## config.mk

```make
export PLATFORM = asap7
export DESIGN_NAME = mac_sequencer_flat
export DESIGN_NICKNAME = d
export VERILOG_FILES = /design/src/rtl/mac_seq_pkg.sv /design/src/rtl/mac_sequencer_if.sv /design/src/rtl/mac_sat_acc.sv /design/src/rtl/mac_sequencer.sv /design/src/flat_wrapper.sv
export SDC_FILE = /design/constraint.sdc
export NUM_CORES = 1
export LEC_CHECK = 0
export ABC_AREA = 1
export BUFFER_PORTS_ARGS = -buffer_cell BUFx2_ASAP7_75t_R
export CAP_MARGIN = 10
export CORE_MARGIN = 1
export CORE_UTILIZATION = 53
export CORNER = BC
export DETAILED_ROUTE_END_ITERATION = 16
export MAX_ROUTING_LAYER = M5
export PLACE_DENSITY = 0.91
export SYNTH_ARGS = -nofsm -noshare
export SYNTH_HDL_FRONTEND = slang
export SYNTH_SLANG_ARGS = --single-unit
```

## constraint.sdc

```tcl
# times in ps, capacitances in fF
create_clock -name clk -period 350 [get_ports clk]
set_clock_uncertainty 5 [all_clocks]
set_input_delay 70 -clock clk [delete_from_list [all_inputs] [get_ports clk]]
set_output_delay 70 -clock clk [all_outputs]
set_load 1 [all_outputs]
```

## src/rtl/mac_seq_pkg.sv

```systemverilog
// Shared types and constants for the MAC sequencer: FSM states, product width,
// and accumulator saturation bounds.
package mac_seq_pkg;

    typedef enum logic [1:0] {
        ST_IDLE  = 2'd0,
        ST_RUN   = 2'd1,
        ST_DRAIN = 2'd2,
        ST_DONE  = 2'd3
    } state_t;

    localparam int PROD_W = 17;

    function automatic longint acc_max(input int w);
        return (longint'(1) <<< (w - 1)) - longint'(1);
    endfunction

    function automatic longint acc_min(input int w);
        return -(longint'(1) <<< (w - 1));
    endfunction

endpackage

```

## src/rtl/mac_sequencer_if.sv

```systemverilog
// Bundles the command, operand stream, multiplier and result handshakes of the
// MAC sequencer; slave is the sequencer side, master the surrounding logic.
interface mac_sequencer_if #(
    parameter int ACC_W = 24,
    parameter int LEN_W = 8
);
    logic             start;
    logic [LEN_W-1:0] len;
    logic             busy;
    logic             in_valid;
    logic             in_ready;
    logic [7:0]       a_mag;
    logic             a_sign;
    logic [7:0]       b_mag;
    logic             b_sign;
    logic [7:0]       mul_a;
    logic [7:0]       mul_b;
    logic             mul_asign;
    logic             mul_bsign;
    logic [15:0]      mul_m;
    logic             mul_sign;
    logic             out_valid;
    logic             out_ready;
    logic [ACC_W-1:0] out_acc;
    logic             out_sat;

    modport slave (
        input  start, len, in_valid, a_mag, a_sign, b_mag, b_sign,
               mul_m, mul_sign, out_ready,
        output busy, in_ready, mul_a, mul_b, mul_asign, mul_bsign,
               out_valid, out_acc, out_sat
    );

    modport master (
        output start, len, in_valid, a_mag, a_sign, b_mag, b_sign,
               mul_m, mul_sign, out_ready,
        input  busy, in_ready, mul_a, mul_b, mul_asign, mul_bsign,
               out_valid, out_acc, out_sat
    );
endinterface

```

## src/rtl/mac_sat_acc.sv

```systemverilog
// Saturating two's-complement accumulator with a sticky saturation flag;
// the add is done one bit wider than the accumulator so overflow is visible.
module mac_sat_acc
    import mac_seq_pkg::*;
#(
    parameter int ACC_W = 24
) (
    input  logic                     clk,
    input  logic                     rst_n,
    input  logic signed [PROD_W-1:0] i_prod,
    input  logic                     i_valid,
    input  logic                     i_clear,
    output logic signed [ACC_W-1:0]  o_acc,
    output logic                     o_sat
);
    localparam logic signed [ACC_W:0] C_MAX = (ACC_W + 1)'(acc_max(ACC_W));
    localparam logic signed [ACC_W:0] C_MIN = (ACC_W + 1)'(acc_min(ACC_W));

    logic signed [ACC_W-1:0] r_acc;
    logic                    r_sat;
    logic signed [ACC_W:0]   w_sum;

    assign w_sum = {r_acc[ACC_W-1], r_acc}
                 + {{(ACC_W + 1 - PROD_W){i_prod[PROD_W-1]}}, i_prod};

    always_ff @(posedge clk or negedge rst_n) begin
        if (!rst_n) begin
            r_acc <= '0;
            r_sat <= 1'b0;
        end else if (i_clear) begin
            r_acc <= '0;
            r_sat <= 1'b0;
        end else if (i_valid) begin
            if (w_sum > C_MAX) begin
                r_acc <= C_MAX[ACC_W-1:0];
                r_sat <= 1'b1;
            end else if (w_sum < C_MIN) begin
                r_acc <= C_MIN[ACC_W-1:0];
                r_sat <= 1'b1;
            end else begin
                r_acc <= w_sum[ACC_W-1:0];
            end
        end
    end

    assign o_acc = r_acc;
    assign o_sat = r_sat;
endmodule

```

## src/rtl/mac_sequencer.sv

```systemverilog
// Drives a shared sign-magnitude multiplier through an N-term dot product:
// operand register -> product register -> saturating accumulator.
//   state | meaning
//   IDLE  | waiting for start; result of last run still on out_acc
//   RUN   | accepting operand pairs until remaining hits zero
//   DRAIN | letting operand and product stages empty into the accumulator
//   DONE  | result valid, held until out_ready
module mac_sequencer
    import mac_seq_pkg::*;
#(
    parameter int ACC_W = 24,
    parameter int LEN_W = 8
) (
    input  logic            clk,
    input  logic            rst_n,
    mac_sequencer_if.slave  bus
);
    state_t                   r_state;
    logic [LEN_W-1:0]         r_rem;
    logic                     r_busy;
    logic                     r_in_ready;
    logic                     r_out_valid;

    logic                     r_op_vld;
    logic [7:0]               r_a;
    logic [7:0]               r_b;
    logic                     r_as;
    logic                     r_bs;
    logic                     r_prod_vld;
    logic signed [PROD_W-1:0] r_prod;

    logic                     w_hs;
    logic                     w_clear;
    logic signed [PROD_W-1:0] w_prod_mag;

    assign w_hs       = bus.in_valid & r_in_ready;
    assign w_clear    = (r_state == ST_IDLE) & bus.start;
    assign w_prod_mag = {1'b0, bus.mul_m};

    always_ff @(posedge clk or negedge rst_n) begin
        if (!rst_n) begin
            r_state     <= ST_IDLE;
            r_rem       <= '0;
            r_busy      <= 1'b0;
            r_in_ready  <= 1'b0;
            r_out_valid <= 1'b0;
        end else begin
            case (r_state)
                ST_IDLE: begin
                    if (bus.start) begin
                        r_busy <= 1'b1;
                        if (bus.len != '0) begin
                            r_state    <= ST_RUN;
                            r_rem      <= bus.len;
                            r_in_ready <= 1'b1;
                        end else begin
                            r_state     <= ST_DONE;
                            r_out_valid <= 1'b1;
                        end
                    end
                end
                ST_RUN: begin
                    if (w_hs) begin
                        r_rem <= r_rem - LEN_W'(1);
                        if (r_rem == LEN_W'(1)) begin
                            r_state    <= ST_DRAIN;
                            r_in_ready <= 1'b0;
                        end
                    end
                end
                ST_DRAIN: begin
                    if (!r_op_vld && !r_prod_vld) begin
                        r_state     <= ST_DONE;
                        r_out_valid <= 1'b1;
                    end
                end
                ST_DONE: begin
                    if (bus.out_ready) begin
                        r_state     <= ST_IDLE;
                        r_out_valid <= 1'b0;
                        r_busy      <= 1'b0;
                    end
                end
                default: r_state <= ST_IDLE;
            endcase
        end
    end

    // Operand stage zeroes itself when empty so the multiplier inputs idle at 0.
    always_ff @(posedge clk or negedge rst_n) begin
        if (!rst_n) begin
            r_op_vld   <= 1'b0;
            r_a        <= '0;
            r_b        <= '0;
            r_as       <= 1'b0;
            r_bs       <= 1'b0;
            r_prod_vld <= 1'b0;
            r_prod     <= '0;
        end else begin
            r_op_vld <= w_hs;
            if (w_hs) begin
                r_a  <= bus.a_mag;
                r_b  <= bus.b_mag;
                r_as <= bus.a_sign;
                r_bs <= bus.b_sign;
            end else begin
                r_a  <= '0;
                r_b  <= '0;
                r_as <= 1'b0;
                r_bs <= 1'b0;
            end
            r_prod_vld <= r_op_vld;
            r_prod     <= bus.mul_sign ? -w_prod_mag : w_prod_mag;
        end
    end

    mac_sat_acc #(.ACC_W(ACC_W)) u_acc (
        .clk     (clk),
        .rst_n   (rst_n),
        .i_prod  (r_prod),
        .i_valid (r_prod_vld),
        .i_clear (w_clear),
        .o_acc   (bus.out_acc),
        .o_sat   (bus.out_sat)
    );

    assign bus.busy      = r_busy;
    assign bus.in_ready  = r_in_ready;
    assign bus.out_valid = r_out_valid;
    assign bus.mul_a     = r_a;
    assign bus.mul_b     = r_b;
    assign bus.mul_asign = r_as;
    assign bus.mul_bsign = r_bs;
endmodule

```

## src/flat_wrapper.sv

```systemverilog
// flat-port wrapper written by rule: the top's interface ports become plain ports
module mac_sequencer_flat import mac_seq_pkg::*;
#(
    parameter int ACC_W = 24,
    parameter int LEN_W = 8
)
  (clk, rst_n, bus_start, bus_len, bus_in_valid, bus_a_mag, bus_a_sign, bus_b_mag, bus_b_sign, bus_mul_m, bus_mul_sign, bus_out_ready, bus_busy, bus_in_ready, bus_mul_a, bus_mul_b, bus_mul_asign, bus_mul_bsign, bus_out_valid, bus_out_acc, bus_out_sat);
  mac_sequencer_if #(.ACC_W(ACC_W), .LEN_W(LEN_W)) bus_i ();
  input  logic clk;
  input  logic rst_n;
  input wire logic [$bits(bus_i.start)-1:0] bus_start;
  input wire logic [$bits(bus_i.len)-1:0] bus_len;
  input wire logic [$bits(bus_i.in_valid)-1:0] bus_in_valid;
  input wire logic [$bits(bus_i.a_mag)-1:0] bus_a_mag;
  input wire logic [$bits(bus_i.a_sign)-1:0] bus_a_sign;
  input wire logic [$bits(bus_i.b_mag)-1:0] bus_b_mag;
  input wire logic [$bits(bus_i.b_sign)-1:0] bus_b_sign;
  input wire logic [$bits(bus_i.mul_m)-1:0] bus_mul_m;
  input wire logic [$bits(bus_i.mul_sign)-1:0] bus_mul_sign;
  input wire logic [$bits(bus_i.out_ready)-1:0] bus_out_ready;
  output wire logic [$bits(bus_i.busy)-1:0] bus_busy;
  output wire logic [$bits(bus_i.in_ready)-1:0] bus_in_ready;
  output wire logic [$bits(bus_i.mul_a)-1:0] bus_mul_a;
  output wire logic [$bits(bus_i.mul_b)-1:0] bus_mul_b;
  output wire logic [$bits(bus_i.mul_asign)-1:0] bus_mul_asign;
  output wire logic [$bits(bus_i.mul_bsign)-1:0] bus_mul_bsign;
  output wire logic [$bits(bus_i.out_valid)-1:0] bus_out_valid;
  output wire logic [$bits(bus_i.out_acc)-1:0] bus_out_acc;
  output wire logic [$bits(bus_i.out_sat)-1:0] bus_out_sat;
  assign bus_i.start = bus_start;
  assign bus_i.len = bus_len;
  assign bus_i.in_valid = bus_in_valid;
  assign bus_i.a_mag = bus_a_mag;
  assign bus_i.a_sign = bus_a_sign;
  assign bus_i.b_mag = bus_b_mag;
  assign bus_i.b_sign = bus_b_sign;
  assign bus_i.mul_m = bus_mul_m;
  assign bus_i.mul_sign = bus_mul_sign;
  assign bus_i.out_ready = bus_out_ready;
  assign bus_busy = bus_i.busy;
  assign bus_in_ready = bus_i.in_ready;
  assign bus_mul_a = bus_i.mul_a;
  assign bus_mul_b = bus_i.mul_b;
  assign bus_mul_asign = bus_i.mul_asign;
  assign bus_mul_bsign = bus_i.mul_bsign;
  assign bus_out_valid = bus_i.out_valid;
  assign bus_out_acc = bus_i.out_acc;
  assign bus_out_sat = bus_i.out_sat;
  mac_sequencer #(.ACC_W(ACC_W), .LEN_W(LEN_W)) u_core (.clk(clk), .rst_n(rst_n), .bus(bus_i));
endmodule
```

==> Word-level counts from Yosys, hierarchy flattened <==
Index checks and enable logic that the tools add are counted.
{ "totals": {"reg_bits": 75, "output_inout_bits": 46} }
{ "op_classes": {"n_addsub": 3, "n_lt_le_gt_ge": 2, "eq_ne": 11, "muxes": 36, "bitwise": 2, "n_reduce_logical": 16} }
{ "ops": {"columns": ["cell", "count"], "rows": [
  ["$mux 24", 4],
  ["$mux 8", 5],
  ["$add 24x17->25", 1],
  ["$gt 25x24->1 const B", 1],
  ["$lt 25x24->1 const B", 1],
  ["$mux 17", 1],
  ["$neg 16->17", 1],
  ["$pmux 8 s2", 1],
  ["$mux 1", 15],
  ["$reduce_and 5->1", 3],
  ["$mux 2", 6],
  ["$eq 8x1->1 const B", 1],
  ["$ne 2x2->1 const B", 4],
  ["$pmux 2 s4", 1],
  ["$reduce_bool 8->1", 1],
  ["$sub 8x1->8 const B", 1],
  ["$ne 2x1->1 const B", 3],
  ["$reduce_bool 2->1", 3],
  ["$reduce_bool 3->1", 2],
  ["$eq 2x2->1 const B", 2],
  ["$pmux 1 s2", 2],
  ["$reduce_and 4->1", 1],
  ["$pmux 1 s3", 1],
  ["$reduce_and 3->1", 1],
  ["6 further kinds", 8]
]} }

==> Depth between registers and ports, before layout <==
Gate-level depths: netlist of the first run.
{ "depth": {"depth_word": 6, "ltp_mapped": 17} }

==> Cells and area by module <==
From an unflattened synthesis of the first run, not the netlist that was laid out.
{ "unflattened": {"hier_cells": 657, "hier_area_um2": 82.537} }
{ "modules_own_cells": {"columns": ["module", "instances", "cells_each", "area_each_um2", "seq_area_each_um2"], "rows": [
  ["mac_sat_acc", 1, 365, 42.020, 9.477],
  ["mac_sequencer", 1, 292, 40.518, 18.954]
]} }

==> Worst setup path before layout of the first run <==
Ideal clock, no wire load.
{ "synth_timing": {"path_type": "flip-flop to flip-flop", "startpoint": "register u_core.u_acc.r_acc[0], in the netlist u_core.u_acc.o_acc[0]", "endpoint": "register u_core.u_acc.r_acc[15], in the netlist u_core.u_acc.o_acc[15]", "setup_ps": 14.6, "arrival_time_ps": 342.7, "setup_slack_ps": -12.3, "stages_incl_launch_ff": 16, "n_path_buf": 1, "synth_period_minus_slack_ps": 362.3, "path_cell_list": "DFFASRHQNx1 NOR2x2 AO21x1 AOI21x1 NOR2x1 OAI21x1 OAI21x1 AOI21x1 OA21x2 FAx1 NOR2x1 INVx1 AND2x2 BUFx3 AND2x2 AO21x2"} }
{ "synth_between": {"elab_chain_len": 6, "word_cells_on_any_way": 7} }
{ "synth_lines": {"columns": ["item", "line", "text"], "rows": [
  ["start: declaration", "mac_sat_acc.sv:19", "logic signed [ACC_W-1:0] r_acc;"],
  ["start signal: assignment", "mac_sat_acc.sv:35", "r_acc <= C_MAX[ACC_W-1:0];"],
  ["start signal: assignment", "mac_sat_acc.sv:38", "r_acc <= C_MIN[ACC_W-1:0];"],
  ["start signal: assignment", "mac_sat_acc.sv:41", "r_acc <= w_sum[ACC_W-1:0];"],
  ["$add 24x17->25 (*)", "mac_sat_acc.sv:24", "+ {{(ACC_W + 1 - PROD_W){i_prod[PROD_W-1]}}, i_prod};"],
  ["$lt 25x24->1", "mac_sat_acc.sv:37", "end else if (w_sum < C_MIN) begin"],
  ["$mux 24", "mac_sat_acc.sv:37", null],
  ["$mux 24 (*)", "mac_sat_acc.sv:34", "if (w_sum > C_MAX) begin"],
  ["$mux 24 (*)", "mac_sat_acc.sv:33", "end else if (i_valid) begin"],
  ["$mux 24 (*)", "mac_sat_acc.sv:30", "end else if (i_clear) begin"]
]} }
Mark *: on every way between the ends. The rest lies on a longest branch, timed or not. The select of a mux whose other input is x is not followed.
A chain may end at the register's enable or synchronous reset.

==> Final worst setup path of the first run <==
{ "layout_timing": {"startpoint": "register u_core.u_acc.r_acc[6], in the netlist u_core.u_acc.o_acc[6]", "endpoint": "register u_core.u_acc.r_acc[2], in the netlist u_core.u_acc.o_acc[2]"} }
Same word-level chain as after synthesis.

==> results of run 1 <==
## registers in the layout, indices dropped and copies added (netlist names)
name and flops:
u_core.r_rem 8, u_core.u_acc.o_acc 24, u_core.r_state 2, u_core.bus.in_ready 1
u_core.bus.mul_asign 1, u_core.bus.out_valid 1, u_core.bus.mul_b 8, u_core.r_prod 17
u_core.u_acc.o_sat 1, u_core.r_prod_vld 1, u_core.bus.mul_bsign 1, u_core.bus.mul_a 8
u_core.bus.busy 1, u_core.r_op_vld 1
## kinds of logic (layout without fill, tap and decap cells)
kind of cell               Yosys count  after routing  synth area share
and+or+nand+nor                    182            182             0.222
DFF                                 75             75             0.370
other                                1             75          0.000570
adders and majority gates            5              5            0.0104
xor gates and xnor gates            38             38            0.0801
AOI/OAI and AO/OA                  167            167             0.233
buffers and inverters              134            251            0.0839
## final timing paths
kind	start	end	slack [ps]
hold reg to reg	u_core.r_op_vld	u_core.r_prod_vld	29
setup reg to reg	u_core.u_acc.o_acc[6]	u_core.u_acc.o_acc[2]	14
setup / recovery	u_core.u_acc.o_acc[6]	u_core.u_acc.o_acc[2]	14
min in group asynchronous	rst_n	u_core.u_acc.o_acc[18]	28
max in group asynchronous	rst_n	u_core.bus.mul_a[2]	238
hold / removal	bus_mul_m[0]	u_core.r_prod[0]	17
## cell type report
cell class | count | area share
Tie cell | 75 | 0.0353
Multi-Input combinational cell | 392 | 0.451
Tap cell | 88 | 0.0276
Clock buffer | 9 | 0.00989
Inverter | 123 | 0.0598
Clock inverter | 7 | 0.0176
Sequential cell | 75 | 0.306
Timing Repair Buffer | 112 | 0.0922
## synth_stat cells (all sizes together)
cell       instances
FA                 2
NOR3               2
AOI21             26
AOI22              2
NAND3              2
INV              123
OR2                5
OA21              34
NAND2             44
AO22               1
OA22               1
AND3              24
AND2              38
XOR2              17
BUF               11
AO32               1
TIEHI              1
OR3                1
MAJ                3
OAI22              6
AND4               4
OA211              1
XNOR2             21
NOR2              60
OR4                1
DFFASRHQN         75
OAI21             47
AO21              48
AND5               1
## per-layer routing
layer | vias up | part of all wire | track usage
M2 | 2938 | 0.33 | 0.201
M1 | 2186 | - | -
M4 | 59 | 0.13 | 0.0394
M6 | 0 | 0 | -
M5 | 0 | 0.037 | 0.0291
M7 | - | 0 | -
M3 | 334 | 0.50 | 0.197
## power by group through the flow
stage,sequential (uW),clock [uW],combinational [uW]
global route,546,239,1480
CTS,539,229,1390
detailed placement,547,0,1390
finish,539,226,1420
global placement,546,0,1380
floorplan,533,0,1180
## critical path: cells and delay by family, from the launching register on
| kind | cells | cell delay (ps) |
|---|---|---|
| AOI/OAI and AO/OA | 8 | 126 |
| DFF | 1 | 54 |
| adders and majority gates | 1 | 40 |
| buffers and inverters | 3 | 39 |
| and+or+nand+nor | 2 | 29 |
| xor gates and xnor gates | 1 | 26 |
## metrics by stage
step / instance area (sq um) / util / std cells / setup TNS, ps / worst slack [ps]
finish: 92.9 / 0.652 / 881 / 0 / 13.6
global route: 92.9 / 0.652 / 881 / -0.703 / -0.703
CTS: 92.2 / 0.647 / 873 / 0 / 6.15
detailed placement: 89.6 / 0.629 / 857 / 0 / 11.4
global placement: 89.6 / 0.629 / 857 / 0 / 17.2
floorplan: 80.2 / - / 676 / -5.89 / -2.04
## what timing repair did
item / CTS / global route
gates resized for setup: 0 / 0
setup endpoints to repair: 0 / 18
setup buffers: 0 / 8
==> results.txt, run 1 <==
----------------------------------------------------
[Global routing]
  Overall global routing resource usage ... 0.124
  Number of global-route vias before repair ... around 5.3k
  Largest net degree at the start of global routing ... between 40 and 50
  Wire length of the first global-routing pass ... about 2.4 mm
  Overflow left after global routing ... 0

[Routing]
  M4 wire len ... approximately 190 um
  Detailed-routing iteration count for the pre-antenna-repair pass ... 3
  Number of vias after detailed routing ... 5517
  DR WL M3 ... 741 um
  Initial DRC count ... 69
  Antenna violation net count after detailed routing ... 0
  Total wire length after detailed routing ... roughly 1.5 mm
  DR WL/cell ... 1.68 um
  Average vias per placed instance ... approximately 6.3
  Sum of routed wire segments on M2 ... roughly 490 um
  DRC errors left ... 0

[Finish]
  Post-synthesis to final-layout area growth ... 20.9%
  Most common library cell in the layout ignoring fill and taps ... INVx1_ASAP7_75t_R
  Commonest cells after routing, fill and taps aside ... INVx1_ASAP7_75t_R (112), BUFx2_ASAP7_75t_R (93), DFFASRHQNx1_ASAP7_75t_R (75), TIEHIx1_ASAP7_75t_R (75), NOR2x1_ASAP7_75t_R (55)
  Area occupied by multi-input gates ... 41.9 sq um
  Ratio of cells with drive above 1 in the final layout ... 0.333
  Final antenna diode count ... 0
  Footprint of the flip-flops and latches ... ~28 sq um
  Number of nets in the finished design ... around 840
  Fill cell total of the finished layout ... approximately 740

[Critical path]
  Worst Reg-to-Reg Cells ... 15
  Crit path max-delay cell type ... DFFASRHQNx1_ASAP7_75t_R
  Critical path class ... reg -> reg
  Critical Path AT ... between 300 and 400 ps
  Longest individual stage delay on the worst path ... between 50 and 60 ps
  Required arrival time at the worst endpoint ... approximately 380 ps
  Critical Path Fanout Max ... 5
  Nature of the critical path endpoint ... register
  Cell type with the highest occurrence count on the critical path ... OA21x2_ASAP7_75t_R
  CP startpoint kind ... register
  Critical-path cell list ... XOR2x1 > INVx2 > OA21x2 > NAND2x1 > OAI21x1 > OAI21x1 > AOI21x1 > OA21x2 > FAx1 > NOR2x1 > BUFx3 > BUFx3 > AO21x1 > OA21x2 > OAI22x1

[Status]
  Result of the run ... finished, final reports clean

[Power and ir drop]
  Portion of total power attributed to sequential cells ... 0.247
  Power share of the combinational group ... 0.650
  Overall power after layout ... approximately 2200 uW
  Switching portion of total power ... 0.468
  Peak VDD IR ... around 0.0054 V
  Clock network fraction of design power ... 0.104
  Sw power ... between 1000 and 1500 uW
  Power per cell area ... about 24000 nW/um^2
  Total internal power ... 1160 uW
  Leakage ... roughly 0.047 uW

[Yosys]
  Ranking of synthesized cells by area ... DFFASRHQNx1_ASAP7_75t_R (37%), OAI21x1_ASAP7_75t_R (7.1%), INVx1_ASAP7_75t_R (6.5%), NOR2x1_ASAP7_75t_R (6.3%), AO21x1_ASAP7_75t_R (5.4%)
  Gate count of the mapped netlist ... 602
  Share of the yosys chip area belonging to registers ... 0.370
  Number of synthesized register bits ... 75
  Area share of the largest cell type after synthesis ... 0.370
  Total of warnings raised by yosys ... 1
  Post-synthesis instance area ... ~77 sq um
  Synthesized area divided by synthesized cell count ... roughly 0.13 sq um
  Distinct cell type count of the synthesized netlist ... 39
  Yosys top cell by area ... DFFASRHQNx1_ASAP7_75t_R

[Timing]
  Tightest Pin Transition ... ~110 ps
  Worst hold slack after final layout ... about 17 ps
  Relative slew slack ... 0.654
  Part of the cycle the worst path needs ... 0.961
  Count of endpoints failing setup in the final report ... 0
  Timing-limited maximum frequency ... 2970 MHz
  Max-slew violation count ... 0
  Final hold violation count ... 0
  Shortest period the worst path allows ... between 300 and 400 ps

[Die]
  Starting density of the core ... 0.539
  Die Wd ... 14.0 um
  Number of I/O pins ... 94
  Core Footprint ... 142 sq um
  Site Rows ... 44
  Total Die Area ... 197 sq um
  Height of the die ... around 14 um

[Place]
  Final Wtd Congestion ... between 0.6 and 0.7
  Port buffer count ... 93
  Post-detailed-placement half-perimeter wirelength ... 1.21 mm

[Clock tree]
  Clock buffer depth ... 2
  Number of buffers created by CTS ... 9
  Hold-fix buffers at CTS ... 0
  Clock latency on the worst-skew pair ... about 50 ps
  Maximum level of the CTS H-tree ... 3
  Clock tree from TritonCTS ... built
  Sinks on the clock net ... 75
  Root cell of the clock tree ... BUFx4_ASAP7_75t_R
  Reg clk slew, reported paths ... about 22 ps

[Min path]
  Worst hold-check path type ... in -> reg
  Worst hold path depth ... 1

[Run]
  Number of max-capacitance violations reported ... 0

----------------------------------------------------
No activity file was read; power rests on OpenSTA's default activity.
==> run 2, diff against run 1 <==
- CORE_UTILIZATION: 53 -> 35
- PLACE_DENSITY: 0.91 -> 0.68
==> run 2 against run 1 <==
Clock power is essentially flat. Combinational power hardly changed. Maximum frequency rose by 0.17%.
==> results.txt, run 2 (synthesis results as in run 1) <==
----------------------------------------------------
[Status]
  Result of the run ... finished, final reports clean

[Global routing]
  Wire length of the first global-routing pass ... 2.52 mm
  Largest net degree at the start of global routing ... 29
  Overflow left after global routing ... 0
  Overall global routing resource usage ... 0.0903
  Number of global-route vias before repair ... between 5k and 6k

[Place]
  Post-detailed-placement half-perimeter wirelength ... roughly 1.3 mm
  Final Wtd Congestion ... about 0.62
  Worst setup slack before clock tree synthesis ... around 9.5 ps
  Port buffer count ... just over 90
  Number of placed cells counting well taps ... between 800 and 900

[Finish]
  Commonest cells after routing, fill and taps aside ... INVx1_ASAP7_75t_R (112), BUFx2_ASAP7_75t_R (93), DFFASRHQNx1_ASAP7_75t_R (75), TIEHIx1_ASAP7_75t_R (75), NOR2x1_ASAP7_75t_R (55)
  Most common library cell in the layout ignoring fill and taps ... INVx1_ASAP7_75t_R
  Number of nets in the finished design ... approximately 840
  Final antenna diode count ... 0
  Fill cell total of the finished layout ... about 1.1k
  Post-synthesis to final-layout area growth ... 22.0%
  Ratio of cells with drive above 1 in the final layout ... 0.338
  Area occupied by multi-input gates ... approximately 42 sq um
  Footprint of the flip-flops and latches ... 28.4 sq um
  Max reg flops ... 24
  Final non-filler cell total ... roughly 910

[Timing]
  Shortest period the worst path allows ... roughly 340 ps
  Max-slew violation count ... 0
  Relative slew slack ... 0.721
  RSZ-0062 raised after global routing ... false
  Final hold violation count ... 0
  Setup TNS ... 0 ps
  Count of endpoints failing setup in the final report ... 0
  Tightest Pin Transition ... 89.3 ps
  Timing-limited maximum frequency ... between 2000 and 3000 MHz
  Part of the cycle the worst path needs ... 0.960
  Worst-case setup margin in the final layout ... ~14 ps

[Clock tree]
  Clock latency on the worst-skew pair ... roughly 50 ps
  Number of buffers created by CTS ... 9
  Sinks on the clock net ... 75
  Root cell of the clock tree ... BUFx4_ASAP7_75t_R
  Maximum level of the CTS H-tree ... 3
  Clock buffer depth ... 2
  Reg clk slew, reported paths ... 21 ps
  Hold-fix buffers at CTS ... 0
  Clock tree from TritonCTS ... built

[Critical path]
  Nature of the critical path endpoint ... register
  Required arrival time at the worst endpoint ... around 380 ps
  Worst Reg-to-Reg Cells ... 16
  Critical path class ... reg -> reg
  Reg2reg end ... u_core.u_acc.o_acc[6]
  Critical Path AT ... 367 ps
  Critical Path Fanout Max ... 6
  CP startpoint kind ... register
  Worst reg2reg startpoint ... u_core.u_acc.o_acc[0]
  Worst setup slack for register-to-register paths ... ~14 ps

[Power and ir drop]
  Switching portion of total power ... 0.466
  Sw power ... just over 1000 uW
  Power share of the combinational group ... 0.655
  Peak VDD IR ... between 0.005 and 0.006 V
  Leakage ... 0.0479 uW
  Power per cell area ... between 20000 and 25000 nW/um^2
  Overall power after layout ... about 2200 uW
  Total internal power ... approximately 1200 uW
  Clock network fraction of design power ... 0.103
  Portion of total power attributed to sequential cells ... 0.242

[Routing]
  Average vias per placed instance ... 6.14
  DRC errors left ... 0
  Detailed-routing iteration count for the pre-antenna-repair pass ... 3
  Total wire length after detailed routing ... around 1.6 mm
  Antenna violation net count after detailed routing ... 0
  Number of vias after detailed routing ... ~5.6k
  Initial DRC count ... 66
  DR WL/cell ... between 1.5 and 2 um

[Run]
  Number of max-capacitance violations reported ... 0

[Die]
  Number of I/O pins ... 94
  Height of the die ... ~17 um
  Site Rows ... 54
  Starting density of the core ... 0.357
  Core Footprint ... 215 sq um
  Die Wd ... between 15 and 20 um
  Total Die Area ... approximately 280 sq um

[Min path]
  Launch instance of the worst min-delay path ... bus_mul_m[0]
  Worst hold-check path type ... in -> reg
  End of the worst hold path ... u_core.r_prod[0]
  Worst hold path depth ... 1

----------------------------------------------------
-- run 2: cell count changes in the layout (fill, tap and decap cells not counted), sizes merged --
cell / previous run / this run
BUF: 121 / 127
CKINVDC: 4 / 3
INV: 126 / 127
-- run 2: stage by stage --
| stage | area, sq um | util | hold slack [ps] |
|---|---|---|---|
| 6_report | 93.7 | 0.436 | 15.0 |
| 5_1_grt | 93.7 | 0.436 | 11.7 |
| 4_1_cts | 92.7 | 0.431 | 13.9 |
| 3_5_place_dp | 90.5 | 0.421 | 28.0 |
| 3_3_place_gp | 90.5 | 0.421 | 27.7 |
| 2_1_floorplan | 80.2 | - | 27.1 |
-- run 2: power groups by stage --
stage	Combinational, uW	Clock [uW]	Sequential (uW)
after floorplan	1180	0	533
after global placement	1400	0	541
after detailed placement	1410	0	542
after CTS	1410	229	534
after global routing	1510	239	540
final	1440	225	531
-- run 2: critical path, stage by stage (launching register included) --
cell,delay [ps]
DFFASRHQNx1_ASAP7_75t_R,51
NOR2x2_ASAP7_75t_R,15
AO21x1_ASAP7_75t_R,19
AOI21x1_ASAP7_75t_R,12
NOR2x1_ASAP7_75t_R,17
OAI21x1_ASAP7_75t_R,15
OAI21x1_ASAP7_75t_R,12
AOI21x1_ASAP7_75t_R,12
OA21x2_ASAP7_75t_R,19
FAx1_ASAP7_75t_R,47
NOR2x1_ASAP7_75t_R,18
INVx2_ASAP7_75t_R,10
AND2x4_ASAP7_75t_R,18
INVx3_ASAP7_75t_R,8
AO21x1_ASAP7_75t_R,16
AO21x1_ASAP7_75t_R,17
NAND2x1_ASAP7_75t_R,8
-- run 2: timing repair --
item | 4_1_cts | 5_1_grt
setup buffers | 0 | 11
resized for setup | 0 | 0
endpoints found under the setup margin | 0 | 20
-- run 2: worst max path at each step --
stage | cells past startpoint | end | start
floorplan | 15 | u_core.u_acc.o_acc[15] | u_core.u_acc.o_acc[0]
global placement | 16 | u_core.u_acc.o_acc[6] | u_core.u_acc.o_acc[6]
detailed placement | 14 | u_core.u_acc.o_acc[15] | u_core.u_acc.o_acc[6]
CTS | 16 | u_core.u_acc.o_acc[6] | u_core.u_acc.o_acc[3]
global route | 16 | u_core.u_acc.o_acc[6] | u_core.u_acc.o_acc[6]
finish | 16 | u_core.u_acc.o_acc[6] | u_core.u_acc.o_acc[0]
-- run 2: cell type report --
cell class / count / area share
Clock buffer: 9 / 0.00980
Clock inverter: 7 / 0.0146
Inverter: 123 / 0.0593
Multi-Input combinational cell: 392 / 0.447
Sequential cell: 75 / 0.303
Tap cell: 108 / 0.0336
Tie cell: 75 / 0.0350
Timing Repair Buffer: 118 / 0.0969
-- run 2: per-layer routing --
layer / vias to the layer above / wire length, um / track usage / part of all wire
M1: 2195 / - / - / -
M2: 3039 / 581 / 0.153 / 0.37
M7: - / 0 / - / 0
M3: 260 / 794 / 0.145 / 0.51
M6: 0 / 0 / - / 0
M4: 74 / 120 / 0.0199 / 0.077
M5: 0 / 63 / 0.0199 / 0.040
==> run 3, diff against run 2 <==
--- a/config.mk
+++ b/config.mk
@@ -14,5 +14,5 @@
 export DETAILED_ROUTE_END_ITERATION = 16
 export MAX_ROUTING_LAYER = M5
-export PLACE_DENSITY = 0.68
+export PLACE_DENSITY = 0.66
 export SYNTH_ARGS = -nofsm -noshare
 export SYNTH_HDL_FRONTEND = slang
==> constraint.sdc (replaced) <==
# times in ps, capacitances in fF
create_clock -name clk -period 320 [get_ports clk]
set_clock_uncertainty 5 [all_clocks]
set_input_delay 64 -clock clk [delete_from_list [all_inputs] [get_ports clk]]
set_output_delay 64 -clock clk [all_outputs]
set_load 2 [all_outputs]
==> run 3 against run 2 <==
The run now ends with negative setup slack unresolved. Wire length up 2.4%. Clock-buffer cell count stayed put. Sequential share of layout area shrank 1.2 points. Critical path type unchanged. Setup slack worse by 19 ps.
==> results.txt, run 3 (synthesis results as in run 1) <==
----------------------------------------------------
[Status]
  Result of the run ... complete, but fails checks
  Violated checks ... negative setup slack

[Global routing]
  Overflow left after global routing ... 0
  Overall global routing resource usage ... 0.0932
  Wire length of the first global-routing pass ... approximately 2.6 mm
  Number of global-route vias before repair ... roughly 5.5k
  Largest net degree at the start of global routing ... 37

[Power and ir drop]
  Switching portion of total power ... 0.457
  Peak VDD IR ... 0.00596 V
  Leakage ... between 0.05 and 0.06 uW
  Power share of the combinational group ... 0.679
  Overall power after layout ... roughly 2600 uW
  Sw power ... 1180 uW
  Portion of total power attributed to sequential cells ... 0.224
  Clock network fraction of design power ... 0.097
  Power per cell area ... approximately 26000 nW/um^2
  Total internal power ... between 1000 and 1500 uW

[Timing]
  Relative slew slack ... 0.755
  Count of endpoints failing setup in the final report ... 5
  Worst-case setup margin in the final layout ... -4.37 ps
  RSZ-0062 raised after global routing ... true
  Timing-limited maximum frequency ... around 3000 MHz
  Setup TNS ... -11.3 ps
  Max-slew violation count ... 0
  Tightest Pin Transition ... between 70 and 80 ps
  Part of the cycle the worst path needs ... 1.01
  Shortest period the worst path allows ... 324 ps
  Final hold violation count ... 0

[Clock tree]
  Clock tree from TritonCTS ... built
  Reg clk slew, reported paths ... roughly 23 ps
  Sinks on the clock net ... between 70 and 80
  Number of buffers created by CTS ... 9
  Clock buffer depth ... 2
  Clock latency on the worst-skew pair ... 51 ps
  Maximum level of the CTS H-tree ... 3
  Hold-fix buffers at CTS ... 0
  Root cell of the clock tree ... BUFx4_ASAP7_75t_R

[Place]
  Post-detailed-placement half-perimeter wirelength ... roughly 1.3 mm
  Worst setup slack before clock tree synthesis ... -2.76 ps
  Port buffer count ... between 90 and 100
  Final Wtd Congestion ... approximately 0.64
  Number of placed cells counting well taps ... 921

[Die]
  Die Wd ... around 17 um
  Number of I/O pins ... 94
  Starting density of the core ... 0.357
  Total Die Area ... 283 sq um
  Site Rows ... 54
  Height of the die ... approximately 17 um
  Core Footprint ... around 210 sq um

[Run]
  Number of max-capacitance violations reported ... 0

[Critical path]
  Critical Path AT ... around 360 ps
  Worst setup slack for register-to-register paths ... -4 ps
  Worst reg2reg startpoint ... u_core.r_prod[16]
  Critical Path Fanout Max ... 5
  Capturing instance or port of the critical path ... u_core.u_acc.o_acc[6]
  CP startpoint kind ... register
  Required arrival time at the worst endpoint ... approximately 350 ps
  Nature of the critical path endpoint ... register
  Origin of the worst setup path ... u_core.r_prod[16]
  Worst Reg-to-Reg Cells ... 14
  Reg2reg end ... u_core.u_acc.o_acc[6]
  Critical path class ... reg -> reg

[Finish]
  Final non-filler cell total ... ~950
  Commonest cells after routing, fill and taps aside ... INVx1_ASAP7_75t_R (110), BUFx2_ASAP7_75t_R (93), DFFASRHQNx1_ASAP7_75t_R (75), TIEHIx1_ASAP7_75t_R (75), BUFx3_ASAP7_75t_R (60)
  Area occupied by multi-input gates ... between 40 and 50 sq um
  Final antenna diode count ... 0
  Footprint of the flip-flops and latches ... ~28 sq um
  Number of nets in the finished design ... between 800 and 900
  Most common library cell in the layout ignoring fill and taps ... INVx1_ASAP7_75t_R
  Max reg flops ... 24
  Ratio of cells with drive above 1 in the final layout ... 0.372
  Fill cell total of the finished layout ... 1210
  Post-synthesis to final-layout area growth ... 27.2%

[Routing]
  Average vias per placed instance ... 6.06
  Total wire length after detailed routing ... ~1.6 mm
  Number of vias after detailed routing ... 5740
  Detailed-routing iteration count for the pre-antenna-repair pass ... 4
  Antenna violation net count after detailed routing ... 0
  DRC errors left ... 0
  Initial DRC count ... around 130
  DR WL/cell ... 1.69 um

[Min path]
  Worst hold-check path type ... in -> reg

----------------------------------------------------
-- run 3: changes by cell type in the layout (fill, tap and decap cells not counted) --
cell / change
INVx3_ASAP7_75t_R: -1
BUFx6f_ASAP7_75t_R: +3
INVx2_ASAP7_75t_R: +2
INVx5_ASAP7_75t_R: -1
CKINVDCx5p33_ASAP7_75t_R: +1
INVx1_ASAP7_75t_R: -2
BUFx3_ASAP7_75t_R: +37
INVx4_ASAP7_75t_R: +1
-- run 3: power groups by stage --
stage	sequential, uW	clock, uW	combinational (uW)
6_report	579	251	1760
5_1_grt	588	266	1840
4_1_cts	579	255	1750
3_5_place_dp	589	0	1720
3_3_place_gp	588	0	1710
2_1_floorplan	583	0	1320
-- run 3: metal layers --
| metal | routed length, um | part of all wire | GRT usage |
|---|---|---|---|
| M2 | 624 | 0.39 | 0.158 |
| M3 | 781 | 0.49 | 0.143 |
| M4 | 100 | 0.063 | 0.0209 |
| M5 | 91 | 0.057 | 0.0278 |
| M6 | 0 | 0 | - |
| M7 | 0 | 0 | - |
-- run 3: what timing repair did --
action	in CTS	in global routing
setup buffers	7	4
setup endpoints to repair	14	20
pin swaps	7	5
gates resized for setup	1	1
endpoints found under the hold margin	0	0
-- run 3: layout make-up --
type / count / share of cell area
well taps: 108 / 0.0323
clock buffers: 9 / 0.00941
flip-flops and latches: 75 / 0.291
repair buffers: 158 / 0.131
clock inverters: 7 / 0.0164
inverters: 123 / 0.0572
multi-input cells: 392 / 0.429
tie cells: 75 / 0.0336
-- run 3: how the worst min path moves through the flow --
stage               startpoint                end  slack (ps)  cells past startpoint
4_1_cts           bus_mul_m[0]   u_core.r_prod[0]           8                      1
3_5_place_dp   u_core.r_op_vld  u_core.r_prod_vld          28                      1
3_3_place_gp   u_core.r_op_vld  u_core.r_prod_vld          28                      1
2_1_floorplan  u_core.r_op_vld  u_core.r_prod_vld          27                      1
6_report          bus_mul_m[0]   u_core.r_prod[0]           9                      1
5_1_grt           bus_mul_m[0]   u_core.r_prod[0]           7                      1
-- run 3: stage by stage --
step                hold WS, ps  utilization  cell area (sq um)
floorplan                  27.1            -               80.2
finish                     8.89        0.454               97.6
global placement           27.8        0.438               94.2
CTS                        8.03        0.453               97.4
detailed placement         27.9        0.438               94.2
global route               6.67        0.454               97.6
-- run 3: critical path, stage by stage (launching register included) --
cell                     delay, ps
DFFASRHQNx1_ASAP7_75t_R         60
XNOR2x2_ASAP7_75t_R             29
NOR2x1_ASAP7_75t_R              11
AND2x2_ASAP7_75t_R              18
AO21x1_ASAP7_75t_R              18
AOI21x1_ASAP7_75t_R             12
OA21x2_ASAP7_75t_R              20
FAx1_ASAP7_75t_R                42
NOR2x1_ASAP7_75t_R              18
INVx2_ASAP7_75t_R               10
AND2x4_ASAP7_75t_R              18
INVx3_ASAP7_75t_R                6
AO21x1_ASAP7_75t_R              16
AO21x1_ASAP7_75t_R              17
NAND2x1_ASAP7_75t_R              7
